The PDK used here is IHP SG13G2 with a modified .lib file: the timing, capacitance and power values were changed, while the .lef, .gds and wire RC files are unchanged. All results below are for the modified .lib, and differ from what the original PDK gives.

$ cat config.mk
export PLATFORM = ihp-sg13g2
export DESIGN_NAME = pix_pattern_controller
export DESIGN_NICKNAME = d
export VERILOG_FILES = /design/src/rtl/pix_pattern_controller.sv
export SDC_FILE = /design/constraint.sdc
export NUM_CORES = 1
export LEC_CHECK = 0
export ABC_AREA = 1
export BUFFER_PORTS_ARGS = -buffer_cell sg13g2_buf_2
export CAP_MARGIN = 10
export CORE_AREA = 35 35 116 119
export DETAILED_ROUTE_END_ITERATION = 10
export DIE_AREA = 0 0 151 154
export LIB_FILES = /design/modified/sg13g2_stdcell_typ_1p20V_25C.lib
export PLACE_DENSITY = 0.76
export SLEW_MARGIN = 20
export SYNTH_ARGS = -nofsm -noshare
export SYNTH_HDL_FRONTEND = slang
export SYNTH_SLANG_ARGS = --single-unit
$ cat constraint.sdc
create_clock -name Clk -period 4.8 [get_ports Clk]
set_input_delay 0.48 -clock Clk [delete_from_list [all_inputs] [get_ports Clk]]
set_output_delay 0.48 -clock Clk [all_outputs]
set_load 0.02 [all_outputs]
$ cat src/rtl/pix_pattern_controller.sv
// Pixel output stage: turns source pixels plus timing counters into registered RGB drive,
// with pass-through, colour-bar, solid-colour and white-border modes switched only at frame start.
module pix_pattern_controller #(
  parameter int H_ACTIVE = 640,
  parameter int V_ACTIVE = 480,
  parameter int CNT_W    = 10,
  parameter int R_W      = 3,
  parameter int G_W      = 3,
  parameter int B_W      = 2,
  parameter int BORDER_W = 4
) (
  input  logic                     Clk,
  input  logic                     Rst_n,
  input  logic                     PixEn,
  input  logic [CNT_W-1:0]         Hcounter,
  input  logic [CNT_W-1:0]         Vcounter,
  input  logic [R_W+G_W+B_W-1:0]   PixData,
  input  logic [1:0]               Mode,
  input  logic [R_W+G_W+B_W-1:0]   SolidColor,
  output logic [R_W-1:0]           Red,
  output logic [G_W-1:0]           Green,
  output logic [B_W-1:0]           Blue,
  output logic                     Active,
  output logic                     FrameStart,
  output logic [1:0]               ModeCur
);

  localparam int PIX_W    = R_W + G_W + B_W;
  localparam int STRIPE_W = H_ACTIVE / 8;
  localparam int PC_W     = (STRIPE_W > 1) ? $clog2(STRIPE_W) : 1;

  localparam logic [CNT_W-1:0] LP_H_ACT = CNT_W'(H_ACTIVE);
  localparam logic [CNT_W-1:0] LP_V_ACT = CNT_W'(V_ACTIVE);
  localparam logic [CNT_W-1:0] LP_BW    = CNT_W'(BORDER_W);
  localparam logic [CNT_W-1:0] LP_H_BHI = CNT_W'(H_ACTIVE - BORDER_W);
  localparam logic [CNT_W-1:0] LP_V_BHI = CNT_W'(V_ACTIVE - BORDER_W);
  localparam logic [PC_W-1:0]  LP_PC_LAST = PC_W'(STRIPE_W - 1);

  // Bar colours as {R,G,B} on/off flags, left to right.
  function automatic logic [PIX_W-1:0] bar_color(input logic [2:0] idx);
    logic [2:0] m;
    case (idx)
      3'd0:    m = 3'b111;
      3'd1:    m = 3'b110;
      3'd2:    m = 3'b011;
      3'd3:    m = 3'b010;
      3'd4:    m = 3'b101;
      3'd5:    m = 3'b100;
      3'd6:    m = 3'b001;
      default: m = 3'b000;
    endcase
    return {{R_W{m[2]}}, {G_W{m[1]}}, {B_W{m[0]}}};
  endfunction

  logic [R_W-1:0]   r_red;
  logic [G_W-1:0]   r_green;
  logic [B_W-1:0]   r_blue;
  logic             r_active;
  logic             r_frame_start;
  logic [1:0]       r_mode;
  logic [PIX_W-1:0] r_solid;
  logic [PC_W-1:0]  r_pixcnt;
  logic [2:0]       r_stripe;

  logic             w_frame_start;
  logic             w_h_vis;
  logic             w_visible;
  logic             w_border;
  logic [1:0]       w_mode;
  logic [PIX_W-1:0] w_solid;
  logic [PC_W-1:0]  w_pixcnt_nxt;
  logic [2:0]       w_stripe_nxt;
  logic [PIX_W-1:0] w_pix;

  assign w_frame_start = PixEn && (Hcounter == '0) && (Vcounter == '0);
  assign w_h_vis       = Hcounter < LP_H_ACT;
  assign w_visible     = w_h_vis && (Vcounter < LP_V_ACT);
  assign w_border      = (Hcounter < LP_BW) || (Hcounter >= LP_H_BHI) ||
                         (Vcounter < LP_BW) || (Vcounter >= LP_V_BHI);

  // The frame-start pixel already uses the newly requested mode and colour.
  assign w_mode  = w_frame_start ? Mode : r_mode;
  assign w_solid = w_frame_start ? SolidColor : r_solid;

  // Counters hold the stripe position of the current pixel; the next value
  // is also the position used for colouring this pixel.
  always_comb begin
    w_pixcnt_nxt = r_pixcnt;
    w_stripe_nxt = r_stripe;
    if (Hcounter == '0) begin
      w_pixcnt_nxt = '0;
      w_stripe_nxt = '0;
    end else if (w_h_vis) begin
      if (r_pixcnt == LP_PC_LAST) begin
        w_pixcnt_nxt = '0;
        if (r_stripe != 3'd7) w_stripe_nxt = r_stripe + 3'd1;
      end else begin
        w_pixcnt_nxt = r_pixcnt + 1'b1;
      end
    end
  end

  always_comb begin
    w_pix = '0;
    if (w_visible) begin
      case (w_mode)
        2'd0:    w_pix = PixData;
        2'd1:    w_pix = bar_color(w_stripe_nxt);
        2'd2:    w_pix = w_solid;
        default: w_pix = w_border ? '1 : PixData;
      endcase
    end
  end

  always_ff @(posedge Clk or negedge Rst_n) begin
    if (!Rst_n) begin
      r_red         <= '0;
      r_green       <= '0;
      r_blue        <= '0;
      r_active      <= 1'b0;
      r_frame_start <= 1'b0;
      r_mode        <= 2'd0;
      r_solid       <= '0;
      r_pixcnt      <= '0;
      r_stripe      <= '0;
    end else begin
      r_frame_start <= w_frame_start;
      if (PixEn) begin
        r_red    <= w_pix[PIX_W-1 -: R_W];
        r_green  <= w_pix[B_W +: G_W];
        r_blue   <= w_pix[B_W-1:0];
        r_active <= w_visible;
        r_pixcnt <= w_pixcnt_nxt;
        r_stripe <= w_stripe_nxt;
        if (w_frame_start) begin
          r_mode  <= Mode;
          r_solid <= SolidColor;
        end
      end
    end
  end

  assign Red        = r_red;
  assign Green      = r_green;
  assign Blue       = r_blue;
  assign Active     = r_active;
  assign FrameStart = r_frame_start;
  assign ModeCur    = r_mode;

endmodule

$ cat ihp-sg13g2_excerpts/config.mk
# From ihp-sg13g2/config.mk (excerpt)
# The design's config.mk overrides what is set with ?=.
export DONT_USE_CELLS += \
sg13g2_lgcp_1 \
sg13g2_sighold \
sg13g2_slgcp_1 \
sg13g2_dfrbp_2
export IO_PLACER_V ?= Metal2
export IO_PLACER_H ?= Metal3
export MIN_ROUTING_LAYER    ?= Metal2
export MAX_ROUTING_LAYER    ?= Metal5
$ cat ihp-sg13g2_excerpts/tech.lef
# From ihp-sg13g2/lef/sg13g2_tech.lef (excerpt)
LAYER Metal2
  TYPE ROUTING ;
  DIRECTION VERTICAL ;
  PITCH 0.48 ;
  WIDTH 0.20 ;
END Metal2
LAYER Metal3
  TYPE ROUTING ;
  DIRECTION HORIZONTAL ;
  PITCH 0.42 ;
  WIDTH 0.20 ;
END Metal3
LAYER Metal4
  TYPE ROUTING ;
  DIRECTION VERTICAL ;
  PITCH 0.48 ;
  WIDTH 0.20 ;
END Metal4
LAYER Metal5
  TYPE ROUTING ;
  DIRECTION HORIZONTAL ;
  PITCH 0.42 ;
  WIDTH 0.20 ;
END Metal5
# From ihp-sg13g2/lef/sg13g2_stdcell.lef (excerpt)
SITE CoreSite
  CLASS CORE ;
  SIZE 0.48 BY 3.78 ;
END CoreSite
$ cat ihp-sg13g2_excerpts/setRC.tcl
# From ihp-sg13g2/setRC.tcl (excerpt)
# Resistance in kohm and capacitance in pF, per um of wire. Final timing uses extracted values instead.
set_layer_rc -layer Metal2 -resistance 2.53519E-03 -capacitance 1.69121E-04
set_layer_rc -layer Metal3 -resistance 1.54329E-03 -capacitance 1.82832E-04
set_layer_rc -layer Metal4 -resistance 6.31424E-04 -capacitance 1.66454E-04
set_layer_rc -layer Metal5 -resistance 6.84051E-04 -capacitance 8.57431E-05
set_wire_rc -signal -resistance 2.07259E-03 -capacitance 1.73072E-04
set_wire_rc -clock -resistance 2.48603E-03 -capacitance 1.44812E-04
$ cat ihp-sg13g2_excerpts/modified/cells.lib
/* Modified .lib (not the original IHP SG13G2 values) */
/* An excerpt, not the whole library; the values are the modified ones that the flow read. Cells:
   for some kinds of gate, the type with the most total area after synthesis of the first run. Some
   cells of the worst setup path after synthesis of the first run are included. Some of that path's
   arcs have their delay table, with only the index points near the path's slews and loads. The
   other tables are samples, cut to their first index points. Other cells, attributes and tables are
   omitted. */
/* /design/modified/sg13g2_stdcell_typ_1p20V_25C.lib (modified) */
library (sg13g2_stdcell_typ_1p20V_25C) {
  delay_model : table_lookup;
  capacitive_load_unit (1,pf);
  leakage_power_unit : "1pW";
  time_unit : "1ns";
  voltage_unit : "1V";
  nom_voltage : 1.2;
  power_lut_template (POWER_7x7ds1) {
    variable_1 : input_transition_time;
    variable_2 : total_output_net_capacitance;
  }
  lu_table_template (TIMING_DELAY_7x7ds1) {
    variable_1 : input_net_transition;
    variable_2 : total_output_net_capacitance;
  }
  power_lut_template (passive_POWER_7x1ds1) {
    variable_1 : input_transition_time;
  }
  cell (sg13g2_a21oi_1) {
    area : 9.072;
    cell_leakage_power : 90.4368;
    pin (Y) {
      direction : "output";
      function : "!((A1*A2)+B1)";
      internal_power () {
        related_pin : "B1";
        rise_power (POWER_7x7ds1) {
          index_1 ("0.0186, 0.0966, 0.174");
          index_2 ("0.001, 0.0234");
          values ( \
            "0.00194021, 0.00232732", \
            "0.00188878, 0.00211201", \
            "0.00202201, 0.00204578" \
          );
        }
      }
    }
    pin (A1) {
      direction : "input";
      capacitance : 0.00313448;
    }
    pin (A2) {
      direction : "input";
      capacitance : 0.00317147;
    }
    pin (B1) {
      direction : "input";
      capacitance : 0.00299342;
    }
  }
  cell (sg13g2_a21oi_2) {
    area : 14.5152;
    pin (Y) {
      direction : "output";
      function : "!((A1*A2)+B1)";
      timing () {
        related_pin : "A1";
        timing_sense : negative_unate;
        timing_type : combinational;
        cell_fall (TIMING_DELAY_7x7ds1) {
          index_1 ("0.0186, 0.0966, 0.174");
          index_2 ("0.001, 0.0468");
          values ( \
            "0.0400649, 0.148328", \
            "0.0707335, 0.194983", \
            "0.0895385, 0.235863" \
          );
        }
      }
    }
    pin (A1) {
      direction : "input";
      capacitance : 0.00604556;
    }
    pin (A2) {
      direction : "input";
      capacitance : 0.00632349;
    }
    pin (B1) {
      direction : "input";
      capacitance : 0.00586571;
    }
  }
  cell (sg13g2_buf_8) {
    area : 23.5872;
    cell_leakage_power : 595.713;
    pin (X) {
      direction : "output";
      function : "A";
      timing () {
        related_pin : "A";
        timing_sense : positive_unate;
        timing_type : combinational;
        cell_rise (TIMING_DELAY_7x7ds1) {
          index_1 ("0.0186, 0.0966, 0.174");
          index_2 ("0.001, 0.1872, 0.312");
          values ( \
            "0.0614574, 0.141582, 0.189836", \
            "0.103046, 0.184465, 0.232554", \
            "0.130104, 0.213682, 0.261668" \
          );
        }
      }
    }
    pin (A) {
      direction : "input";
      capacitance : 0.00830881;
    }
  }
  cell (sg13g2_dfrbpq_1) {
    area : 48.9888;
    cell_leakage_power : 566.673;
    pin (Q) {
      direction : "output";
      function : "IQ";
      timing () {
        related_pin : "CLK";
        timing_sense : non_unate;
        timing_type : rising_edge;
        cell_rise (TIMING_DELAY_7x7ds1) {
          index_1 ("0.0186, 0.0966");
          index_2 ("0.001, 0.0234");
          values ( \
            "0.232905, 0.330118", \
            "0.288886, 0.386956" \
          );
        }
      }
    }
    pin (CLK) {
      direction : "input";
      capacitance : 0.00321283;
      internal_power () {
        rise_power (passive_POWER_7x1ds1) {
          index_1 ("0.0186, 0.0966, 0.174");
          values ( \
            "0.0104945, 0.0101275, 0.0101526" \
          );
        }
      }
    }
    pin (D) {
      direction : "input";
      capacitance : 0.00164676;
    }
    pin (RESET_B) {
      direction : "input";
      capacitance : 0.00590053;
    }
    ff (IQ,IQN) {
      clear : "RESET_B'";
      clocked_on : "CLK";
      next_state : "D";
    }
  }
  cell (sg13g2_inv_1) {
    area : 5.4432;
    cell_leakage_power : 67.4134;
    pin (Y) {
      direction : "output";
      function : "!(A)";
      timing () {
        related_pin : "A";
        timing_sense : negative_unate;
        timing_type : combinational;
        cell_rise (TIMING_DELAY_7x7ds1) {
          index_1 ("0.0186, 0.0966");
          index_2 ("0.001, 0.0234");
          values ( \
            "0.0320809, 0.132439", \
            "0.0621401, 0.198711" \
          );
        }
      }
    }
    pin (A) {
      direction : "input";
      capacitance : 0.00263805;
    }
  }
  cell (sg13g2_nand2_1) {
    area : 7.2576;
    cell_leakage_power : 88.5577;
    pin (Y) {
      direction : "output";
      function : "!(A*B)";
    }
    pin (A) {
      direction : "input";
      capacitance : 0.0026262;
    }
    pin (B) {
      direction : "input";
      capacitance : 0.00271009;
    }
  }
  cell (sg13g2_nand2_2) {
    area : 10.8864;
    pin (Y) {
      direction : "output";
      function : "!(A*B)";
      timing () {
        related_pin : "B";
        timing_sense : negative_unate;
        timing_type : combinational;
        cell_fall (TIMING_DELAY_7x7ds1) {
          index_1 ("0.0186, 0.0966");
          index_2 ("0.001, 0.0468");
          values ( \
            "0.0660734, 0.262374", \
            "0.11299, 0.335201" \
          );
        }
      }
    }
    pin (A) {
      direction : "input";
      capacitance : 0.00508837;
    }
    pin (B) {
      direction : "input";
      capacitance : 0.00519895;
    }
  }
  cell (sg13g2_nor2_1) {
    area : 7.2576;
    cell_leakage_power : 65.5096;
    pin (Y) {
      direction : "output";
      function : "!(A+B)";
      internal_power () {
        related_pin : "B";
        rise_power (POWER_7x7ds1) {
          index_1 ("0.0186, 0.0966, 0.174");
          index_2 ("0.001, 0.0234");
          values ( \
            "0.00184645, 0.0021918", \
            "0.00177749, 0.00198243", \
            "0.00190487, 0.00196415" \
          );
        }
      }
    }
    pin (A) {
      direction : "input";
      capacitance : 0.00273661;
    }
    pin (B) {
      direction : "input";
      capacitance : 0.00262715;
    }
  }
  cell (sg13g2_nor2_2) {
    area : 10.8864;
    pin (Y) {
      direction : "output";
      function : "!(A+B)";
      timing () {
        related_pin : "B";
        timing_sense : negative_unate;
        timing_type : combinational;
        cell_rise (TIMING_DELAY_7x7ds1) {
          index_1 ("0.0186, 0.0966, 0.174, 0.3294");
          index_2 ("0.001, 0.0234");
          values ( \
            "0.042864, 0.137058", \
            "0.0711872, 0.183874", \
            "0.0857615, 0.223026", \
            "0.105974, 0.282896" \
          );
        }
      }
    }
    pin (A) {
      direction : "input";
      capacitance : 0.00522299;
    }
    pin (B) {
      direction : "input";
      capacitance : 0.00504389;
    }
  }
  cell (sg13g2_nor3_2) {
    area : 16.3296;
    pin (Y) {
      direction : "output";
      function : "!(A+B+C)";
      timing () {
        related_pin : "C";
        timing_sense : negative_unate;
        timing_type : combinational;
        cell_rise (TIMING_DELAY_7x7ds1) {
          index_1 ("0.0186, 0.0966");
          index_2 ("0.001, 0.0468");
          values ( \
            "0.0638911, 0.349866", \
            "0.0959478, 0.390318" \
          );
        }
      }
    }
    pin (A) {
      direction : "input";
      capacitance : 0.00518372;
    }
    pin (B) {
      direction : "input";
      capacitance : 0.00517662;
    }
    pin (C) {
      direction : "input";
      capacitance : 0.00501466;
    }
  }
  cell (sg13g2_o21ai_1) {
    area : 9.072;
    cell_leakage_power : 140.57;
    pin (Y) {
      direction : "output";
      function : "!((A1+A2)*B1)";
      timing () {
        related_pin : "A1";
        timing_sense : negative_unate;
        timing_type : combinational;
        cell_rise (TIMING_DELAY_7x7ds1) {
          index_1 ("0.0186, 0.0966, 0.174");
          index_2 ("0.001, 0.0234");
          values ( \
            "0.128336, 0.429364", \
            "0.183069, 0.491581", \
            "0.218657, 0.544829" \
          );
        }
      }
    }
    pin (A1) {
      direction : "input";
      capacitance : 0.00300068;
    }
    pin (A2) {
      direction : "input";
      capacitance : 0.00297313;
    }
    pin (B1) {
      direction : "input";
      capacitance : 0.00285657;
    }
  }
  cell (sg13g2_or2_1) {
    area : 9.072;
    cell_leakage_power : 114.895;
    pin (X) {
      direction : "output";
      function : "(A+B)";
      timing () {
        related_pin : "A";
        timing_sense : positive_unate;
        timing_type : combinational;
        cell_rise (TIMING_DELAY_7x7ds1) {
          index_1 ("0.0186, 0.0966, 0.174");
          index_2 ("0.001, 0.0234");
          values ( \
            "0.0755314, 0.163937", \
            "0.125331, 0.214438", \
            "0.157446, 0.247718" \
          );
        }
      }
    }
    pin (A) {
      direction : "input";
      capacitance : 0.00271563;
    }
    pin (B) {
      direction : "input";
      capacitance : 0.00252683;
    }
  }
  cell (sg13g2_xnor2_1) {
    area : 14.5152;
    cell_leakage_power : 299.941;
    pin (Y) {
      direction : "output";
      function : "!(A^B)";
      timing () {
        related_pin : "A";
        timing_sense : non_unate;
        timing_type : combinational;
        cell_rise (TIMING_DELAY_7x7ds1) {
          index_1 ("0.0966, 0.174");
          index_2 ("0.001, 0.0234");
          values ( \
            "0.0868541, 0.231698", \
            "0.10499, 0.261149" \
          );
        }
      }
    }
    pin (A) {
      direction : "input";
      capacitance : 0.00652128;
    }
    pin (B) {
      direction : "input";
      capacitance : 0.00590244;
    }
  }
}
Results with the modified .lib:
-- The excerpt's cells in the synthesized netlist of the first run
- instances and area (cell ; number ; total area (um^2)):
    dfrbpq_1 ; 30 ; 1469.7
    a21oi_1 ; 39 ; 353.8
    nor2_1 ; 40 ; 290.3
    inv_1 ; 46 ; 250.4
    nand2_1 ; 22 ; 159.7
    nor2_2 ; 5 ; 54.4
    nor3_2 ; 3 ; 49.0
    nand2_2 ; 4 ; 43.5
    xnor2_1 ; 3 ; 43.5
    a21oi_2 ; 2 ; 29.0
    buf_8 ; 1 ; 23.6
    o21ai_1 ; 2 ; 18.1
    or2_1 ; 1 ; 9.1
    other types (11) ; 39 ; 373.6
    total ; 237 ; 3167.8

-- Cell delays on the worst setup path before layout of the first run
Ideal clock, no wire load.
- kind: input to register
- input arrival: 0.4800 ns
- arcs (cell ; timing arc ; edge in and out ; input slew (ns) ; fanout ; load (pF) ; arc delay (ns) ; arrival at the output (ns)):
    nor2_1 ; A to Y ; fall to rise ; 0.0000 ; 1 ; 0.0054 ; 0.0852 ; 0.5652
    nand2_2 ; B to Y ; rise to fall ; 0.0839 ; 2 ; 0.0074 ; 0.1359 ; 0.7012
    nor3_2 ; C to Y ; fall to rise ; 0.0909 ; 9 ; 0.0289 ; 0.2726 ; 0.9738
    inv_2 ; A to Y ; rise to fall ; 0.3008 ; 4 ; 0.0138 ; 0.1423 ; 1.1161
    nor2_2 ; B to Y ; fall to rise ; 0.1090 ; 1 ; 0.0084 ; 0.1123 ; 1.2284
    buf_8 ; A to X ; rise to rise ; 0.0934 ; 10 ; 0.0343 ; 0.1159 ; 1.3443
    a21oi_2 ; A1 to Y ; rise to fall ; 0.0370 ; 8 ; 0.0301 ; 0.1185 ; 1.4628
    xnor2_1 ; A to Y ; fall to rise ; 0.1172 ; 8 ; 0.0217 ; 0.2281 ; 1.6910
    nor2b_1 ; B_N to Y ; rise to rise ; 0.2262 ; 1 ; 0.0027 ; 0.2032 ; 1.8942
    inv_1 ; A to Y ; rise to fall ; 0.0696 ; 1 ; 0.0032 ; 0.0617 ; 1.9558
    a21oi_1 ; A1 to Y ; fall to rise ; 0.0409 ; 1 ; 0.0052 ; 0.0884 ; 2.0442
    nor2b_2 ; A to Y ; rise to fall ; 0.1077 ; 1 ; 0.0026 ; 0.0604 ; 2.1046
    inv_1 ; A to Y ; fall to rise ; 0.0388 ; 1 ; 0.0016 ; 0.0430 ; 2.1475
- arrival time: 2.1475 ns
- required time: 4.6227 ns
- path slack: 2.4752 ns

Results with the modified .lib:
==> metrics, run 1 <==
CP max-delay cell=nand2_1; post-CTS setup buffers=0; Crit Path Max Fanout=4; drt first pass iters=4; Placer Congestion=0.5021; vias per std cell=5.199; TAP cells=0; Setup TNS Final=0 ps; CTS Buffer Depth=2; number of buffers added on ports=52; simple-gate share of the synthesized area=0.2812; Tot GR Track Use=0.04291; Area contributors post-synth=dfrbpq_1 46%, a21oi_1 11%, nor2_1 9.2%; full die area=0.02325 mm^2; most frequent CP cell=nor2_1; CTS buffer count=9; critical path's largest stage delay=370 ps; Num Clock Sinks=30; Period minus WS final=2516 ps; wirelength, routed=7125 um; CP arrival=2590 ps; HPWL after DPL=5981 um; Slew Viols, Final=0; share of cells above drive strength 1=0.2680; maximum clock rate=0.3975 GHz; mapped cell area=0.003168 mm^2; CP Cell Sequence=nand2_1 > nor3_2 > nand2_1 > nor3_2 > nor2_1 > nor2_1 > inv_1 > nor2_1 > nor2_1 > nor2_1 > a21oi_1 > nor2b_1 > inv_1; initial core utilization=0.4949; initial DRC count=77; Leakage=215.8 nW; Final Util=0.5975; max-fanout violation count=0; top-count cell post-synth=inv_1; post-synthesis cell type count=24; Yosys reg bits=30; Clock Skew=7.110 ps; RSZ-0062 raised after global routing=false; Area growth syn-to-layout=20.73%; Rel. slew slack=0.8527; height of the die=154 um; vias post-DR=1,591; Routed WL per cell=23.28 um; final-stage net count=347; CP Launch Type=flip-flop; VDD IR max=0.001100 V; post-synth top area cell=dfrbpq_1; WHS=449.3 ps; min-delay worst type=primary input to flip-flop; Core ar.=0.006401 mm^2; Worst Path Required=4870 ps; ANT nets after route=0; crit end category=flip-flop; complex-gate fraction of the synthesized area=0.1437; prevailing post-synth register cell=dfrbpq_1; FP Rows=21; worst slew pin tran=369.2 ps; mux share of post-synthesis cell area=0; number of diodes=0; grt ovf=0; clock tree root driver cell=buf_4; Synthesis Warnings=1; initial antenna violation count=0; PD cells=145.7 mW/mm^2; CTS tree=done; XOR/XNOR Fraction of Synth Area=0.01375; status=finished clean; hold buffer count at cts=0; vias in the first global route=1,675; max-cap violations=0; Final Hold Viols=0; Post-Syn Nets=278; pin count of the biggest net entering global routing=9; first-pass GRT wire length=10,610 um; Worst-Skew Late Latency=250 ps; Commonest cells post-synth=46 x inv_1, 40 x nor2_1, 39 x a21oi_1; Cells after Synth=237; post-route clock period utilization=0.5241; post-synthesis sequential area ratio=0.4639; endpoints failing setup=0; largest family of logic cells by synthesized area=simple AND/OR/NAND/NOR gates; Remaining DRCs=0; Post-CTS Resized=0; IO Count=53; syn avg cell area=13.37 um^2; share of the synthesized area in the top cell type=0.4639; H-tree Lvls=3; WS Path Type=flip-flop to flip-flop; Die Wd=151 um; clock-pin slew on the worst setup and hold paths=50 ps
-- final timing paths --
check | cells after the start | startpoint | slack, ps | endpoint
max in group asynchronous | 3 | Rst_n | 3560 | r_solid[7]$_DFFE_PN0P_
setup / recovery | 13 | r_pixcnt[1]$_DFFE_PN0P_ | 2280 | Red[2]$_DFFE_PN0P_
hold / removal | 2 | PixEn | 450 | r_stripe[0]$_DFFE_PN0P_
setup reg to reg | 13 | r_pixcnt[1]$_DFFE_PN0P_ | 2280 | Red[2]$_DFFE_PN0P_
min in group asynchronous | 1 | Rst_n | 490 | Blue[0]$_DFFE_PN0P_
hold reg to reg | 2 | r_stripe[0]$_DFFE_PN0P_ | 450 | r_stripe[0]$_DFFE_PN0P_
-- placed cells by master (no fill, tap or decap) --
master,n
buf_2,52
inv_1,46
nor2_1,40
a21oi_1,39
dfrbpq_1,30
nand2_1,22
nor2b_1,14
buf_4,11
nor3_1,10
buf_1,9
nor2_2,5
a22oi_1,5
nand2_2,4
nor3_2,3
xnor2_1,3
nor2b_2,3
a21oi_2,2
o21ai_1,2
inv_4,1
nand2b_1,1
inv_2,1
nand4_1,1
or2_1,1
nand3_1,1
-- routing by layer --
layer | vias to the layer above | wire length [um] | part of all wire | GRT usage
Metal2 | 666 | 4226 | 0.59 | 0.1102
Metal4 | 0 | 89 | 0.012 | 0
Metal5 | - | 0 | 0 | 0
Metal3 | 21 | 2809 | 0.39 | 0.06538
Metal1 | 904 | - | - | -
-- worst max-delay path: cells and delay by family, from the launching register on --
family	cells	cell delay, ps
and+or+nand+nor	10	1790
AOI/OAI and AO/OA	1	120
DFF	1	280
buffers and inverters	2	140
-- flip-flops by register name, summed over array words and instances (netlist names) --
register	flops
Blue	2
r_solid	8
Green	3
r_stripe	3
ModeCur	2
r_pixcnt	7
FrameStart	1
Active	1
Red	3
-- report_power, final --
part	total (W)	switching, W	internal (W)
sequential	0.000357	0.00000876	0.000348
combinational	0.0000622	0.0000372	0.0000251
clock	0.000138	0.0000649	0.0000733
-- area by class of cell --
type / instances / area (um^2)
repair buffers: 61 / 537.1
multi-input cells: 156 / 1390
fillers: 353 / 2576
inverters: 48 / 268.5
flip-flops and latches: 30 / 1470
clock buffers: 11 / 159.7
-- stage by stage --
step / worst slack [ps] / cells / instance area, um^2 / power [W]
global route: 1997 / 306 / 3825 / 0.0005782
CTS: 2304 / 306 / 3825 / 0.0005598
floorplan: 2475 / 237 / 3168 / 0.0003955
finish: 2284 / 306 / 3825 / 0.0005572
detailed placement: 2121 / 295 / 3665 / 0.0004220
global placement: 2130 / 295 / 3665 / 0.0004199
-- cell families (layout without fill, tap and decap cells) --
family                 Yosys count  after routing
AO/OA/AOI/OAI                   48             48
flip-flops                      30             30
AND/OR/NAND/NOR                105            105
buffers and inverters           51            120
XOR/XNOR                         3              3
(Power assumes the default switching activity.)
==> run 2: changes to the inputs <==
==> constraint.sdc (replaced) <==
create_clock -name Clk -period 2.6 [get_ports Clk]
set_input_delay 0.26 -clock Clk [delete_from_list [all_inputs] [get_ports Clk]]
set_output_delay 0.26 -clock Clk [all_outputs]
set_load 0.02 [all_outputs]
Results with the modified .lib:
==> metrics, run 2 (synthesis results as in run 1) <==
WHS=240.0 ps; drt first pass iters=4; number of buffers added on ports=52; grt ovf=0; Remaining DRCs=0; Placed Area=0.003680 mm^2; number of diodes=0; FP Rows=21; height of the die=154 um; commonest non-fill, non-tap cell in the layout=buf_2; critical path's largest stage delay=270 ps; H-tree Lvls=3; initial DRC count=80; post-route clock period utilization=0.8569; HPWL after DPL=6033 um; full die area=0.02325 mm^2; Largest register FFs=8; Slew Viols, Final=0; clock-pin slew on the worst setup and hold paths=40 ps; max-fanout violation count=0; pin count of the biggest net entering global routing=9; Reg2Reg Depth=13; CP arrival=2300 ps; Pwr Total=0.001025 W; Period minus WS final=2228 ps; most frequent CP cell=nor2_1; Num Clock Sinks=30; Core ar.=0.006401 mm^2; wl on Metal2=4233 um; worst slew pin tran=374.4 ps; vias in the first global route=1,710; Top reg by flops=r_solid; status=finished clean; max-cap violations=0; WS Path Type=flip-flop to flip-flop; hold buffer count at cts=0; Final Hold Viols=0; Crit Path Max Fanout=4; CP Cell Sequence=nand2_1 > nor3_2 > nand2_2 > nor3_2 > nor2_1 > nor2_1 > inv_1 > nor2_1 > nor2_1 > nor2_1 > a21oi_1 > nor2b_1 > inv_1; Leakage=205.4 nW; cell area after layout=0.003843 mm^2; Area growth syn-to-layout=21.31%; vias post-DR=1,587; CTS buffer count=9; Rel. slew slack=0.8507; Metal3 WL=2745 um; CTS Buffer Depth=2; Metal4 Wirelength=97 um; CP max-delay cell=dfrbpq_1; clock tree root driver cell=buf_4; IO Count=53; worst flop-to-flop path startpoint=r_pixcnt[1]$_DFFE_PN0P_; wirelength, routed=7076 um; hold_sp=PixEn; placed cell count=297; final-stage net count=349; PD cells=266.8 mW/mm^2; crit end category=flip-flop; Setup TNS Final=0 ps; Hold Path End=r_stripe[0]$_DFFE_PN0P_; Post-CTS Resized=0; post-CTS setup buffers=0; vias per std cell=5.153; Die Wd=151 um; Placer Congestion=0.5062; initial core utilization=0.4949; initial antenna violation count=0; CTS tree=done; endpoints failing setup=0; Worst-Skew Late Latency=240 ps; maximum clock rate=0.4488 GHz; Routed WL per cell=22.97 um; min-delay worst type=primary input to flip-flop; TAP cells=0; share of cells above drive strength 1=0.2695; biggest regs=r_solid (8), r_pixcnt (7); RR Endpoint=Red[2]$_DFFE_PN0P_; Worst Path Required=2670 ps; VDD IR max=0.001698 V; RSZ-0062 raised after global routing=false; Tot GR Track Use=0.04363; CP Launch Type=flip-flop; first-pass GRT wire length=11,100 um; r2r setup slk=370 ps; worst hold path cell count=2; Clock Skew=4.712 ps; fin cells=308; most frequent cells in the layout=52 x buf_2, 46 x inv_1, 40 x nor2_1; ANT nets after route=0
## run 2: changes by cell type in the layout (fill, tap and decap cells not counted)
cell	delta
buf_1	+2
nand2_1	-1
nand2_2	+1
## run 2: power breakdown
group	internal (W)	switching, W
registers	0.000642	0.0000160
logic	0.0000463	0.0000688
clock network	0.000135	0.000116
total	0.000824	0.000201
## run 2: critical path, delay by kind of cell (launching register included)
| family | cells | cell delay (ps) |
|---|---|---|
| AND/OR/NAND/NOR | 10 | 1560 |
| flip-flops | 1 | 270 |
| buffers and inverters | 2 | 130 |
| AO/OA/AOI/OAI | 1 | 100 |
## run 2: per-layer routing
| metal | GRT usage | vias to the layer above | share of wire |
|---|---|---|---|
| Metal1 | - | 903 | - |
| Metal2 | 0.1144 | 664 | 0.60 |
| Metal3 | 0.06461 | 20 | 0.39 |
| Metal4 | 0 | 0 | 0.014 |
| Metal5 | 0 | - | 0 |
## run 2: how the worst max path moves through the flow
stage / start / to / slack, ps / cells after the start
after floorplan: Hcounter[6] / Green[0]$_DFFE_PN0P_ / 500 / 13
after global placement: Vcounter[5] / Green[2]$_DFFE_PN0P_ / 260 / 15
after detailed placement: Vcounter[4] / Blue[1]$_DFFE_PN0P_ / 240 / 15
after CTS: r_pixcnt[1]$_DFFE_PN0P_ / Green[1]$_DFFE_PN0P_ / 330 / 11
after global routing: r_pixcnt[1]$_DFFE_PN0P_ / Red[0]$_DFFE_PN0P_ / 60 / 12
final: r_pixcnt[1]$_DFFE_PN0P_ / Red[2]$_DFFE_PN0P_ / 370 / 13
## run 2: area by class of cell
cell class	count	area [um^2]
clock buffer	11	159.7
fill	379	2558
inverter	48	268.5
multi-input combinational	156	1393
sequential	30	1470
timing repair buffer	63	551.6
## run 2: through the flow
step                      utilization  worst slack (ps)
after global placement         0.5748             257.1
after global routing           0.6003             55.17
final                          0.6003             372.0
after detailed placement       0.5748             239.6
after CTS                      0.5998             326.9
after floorplan                     -             495.2
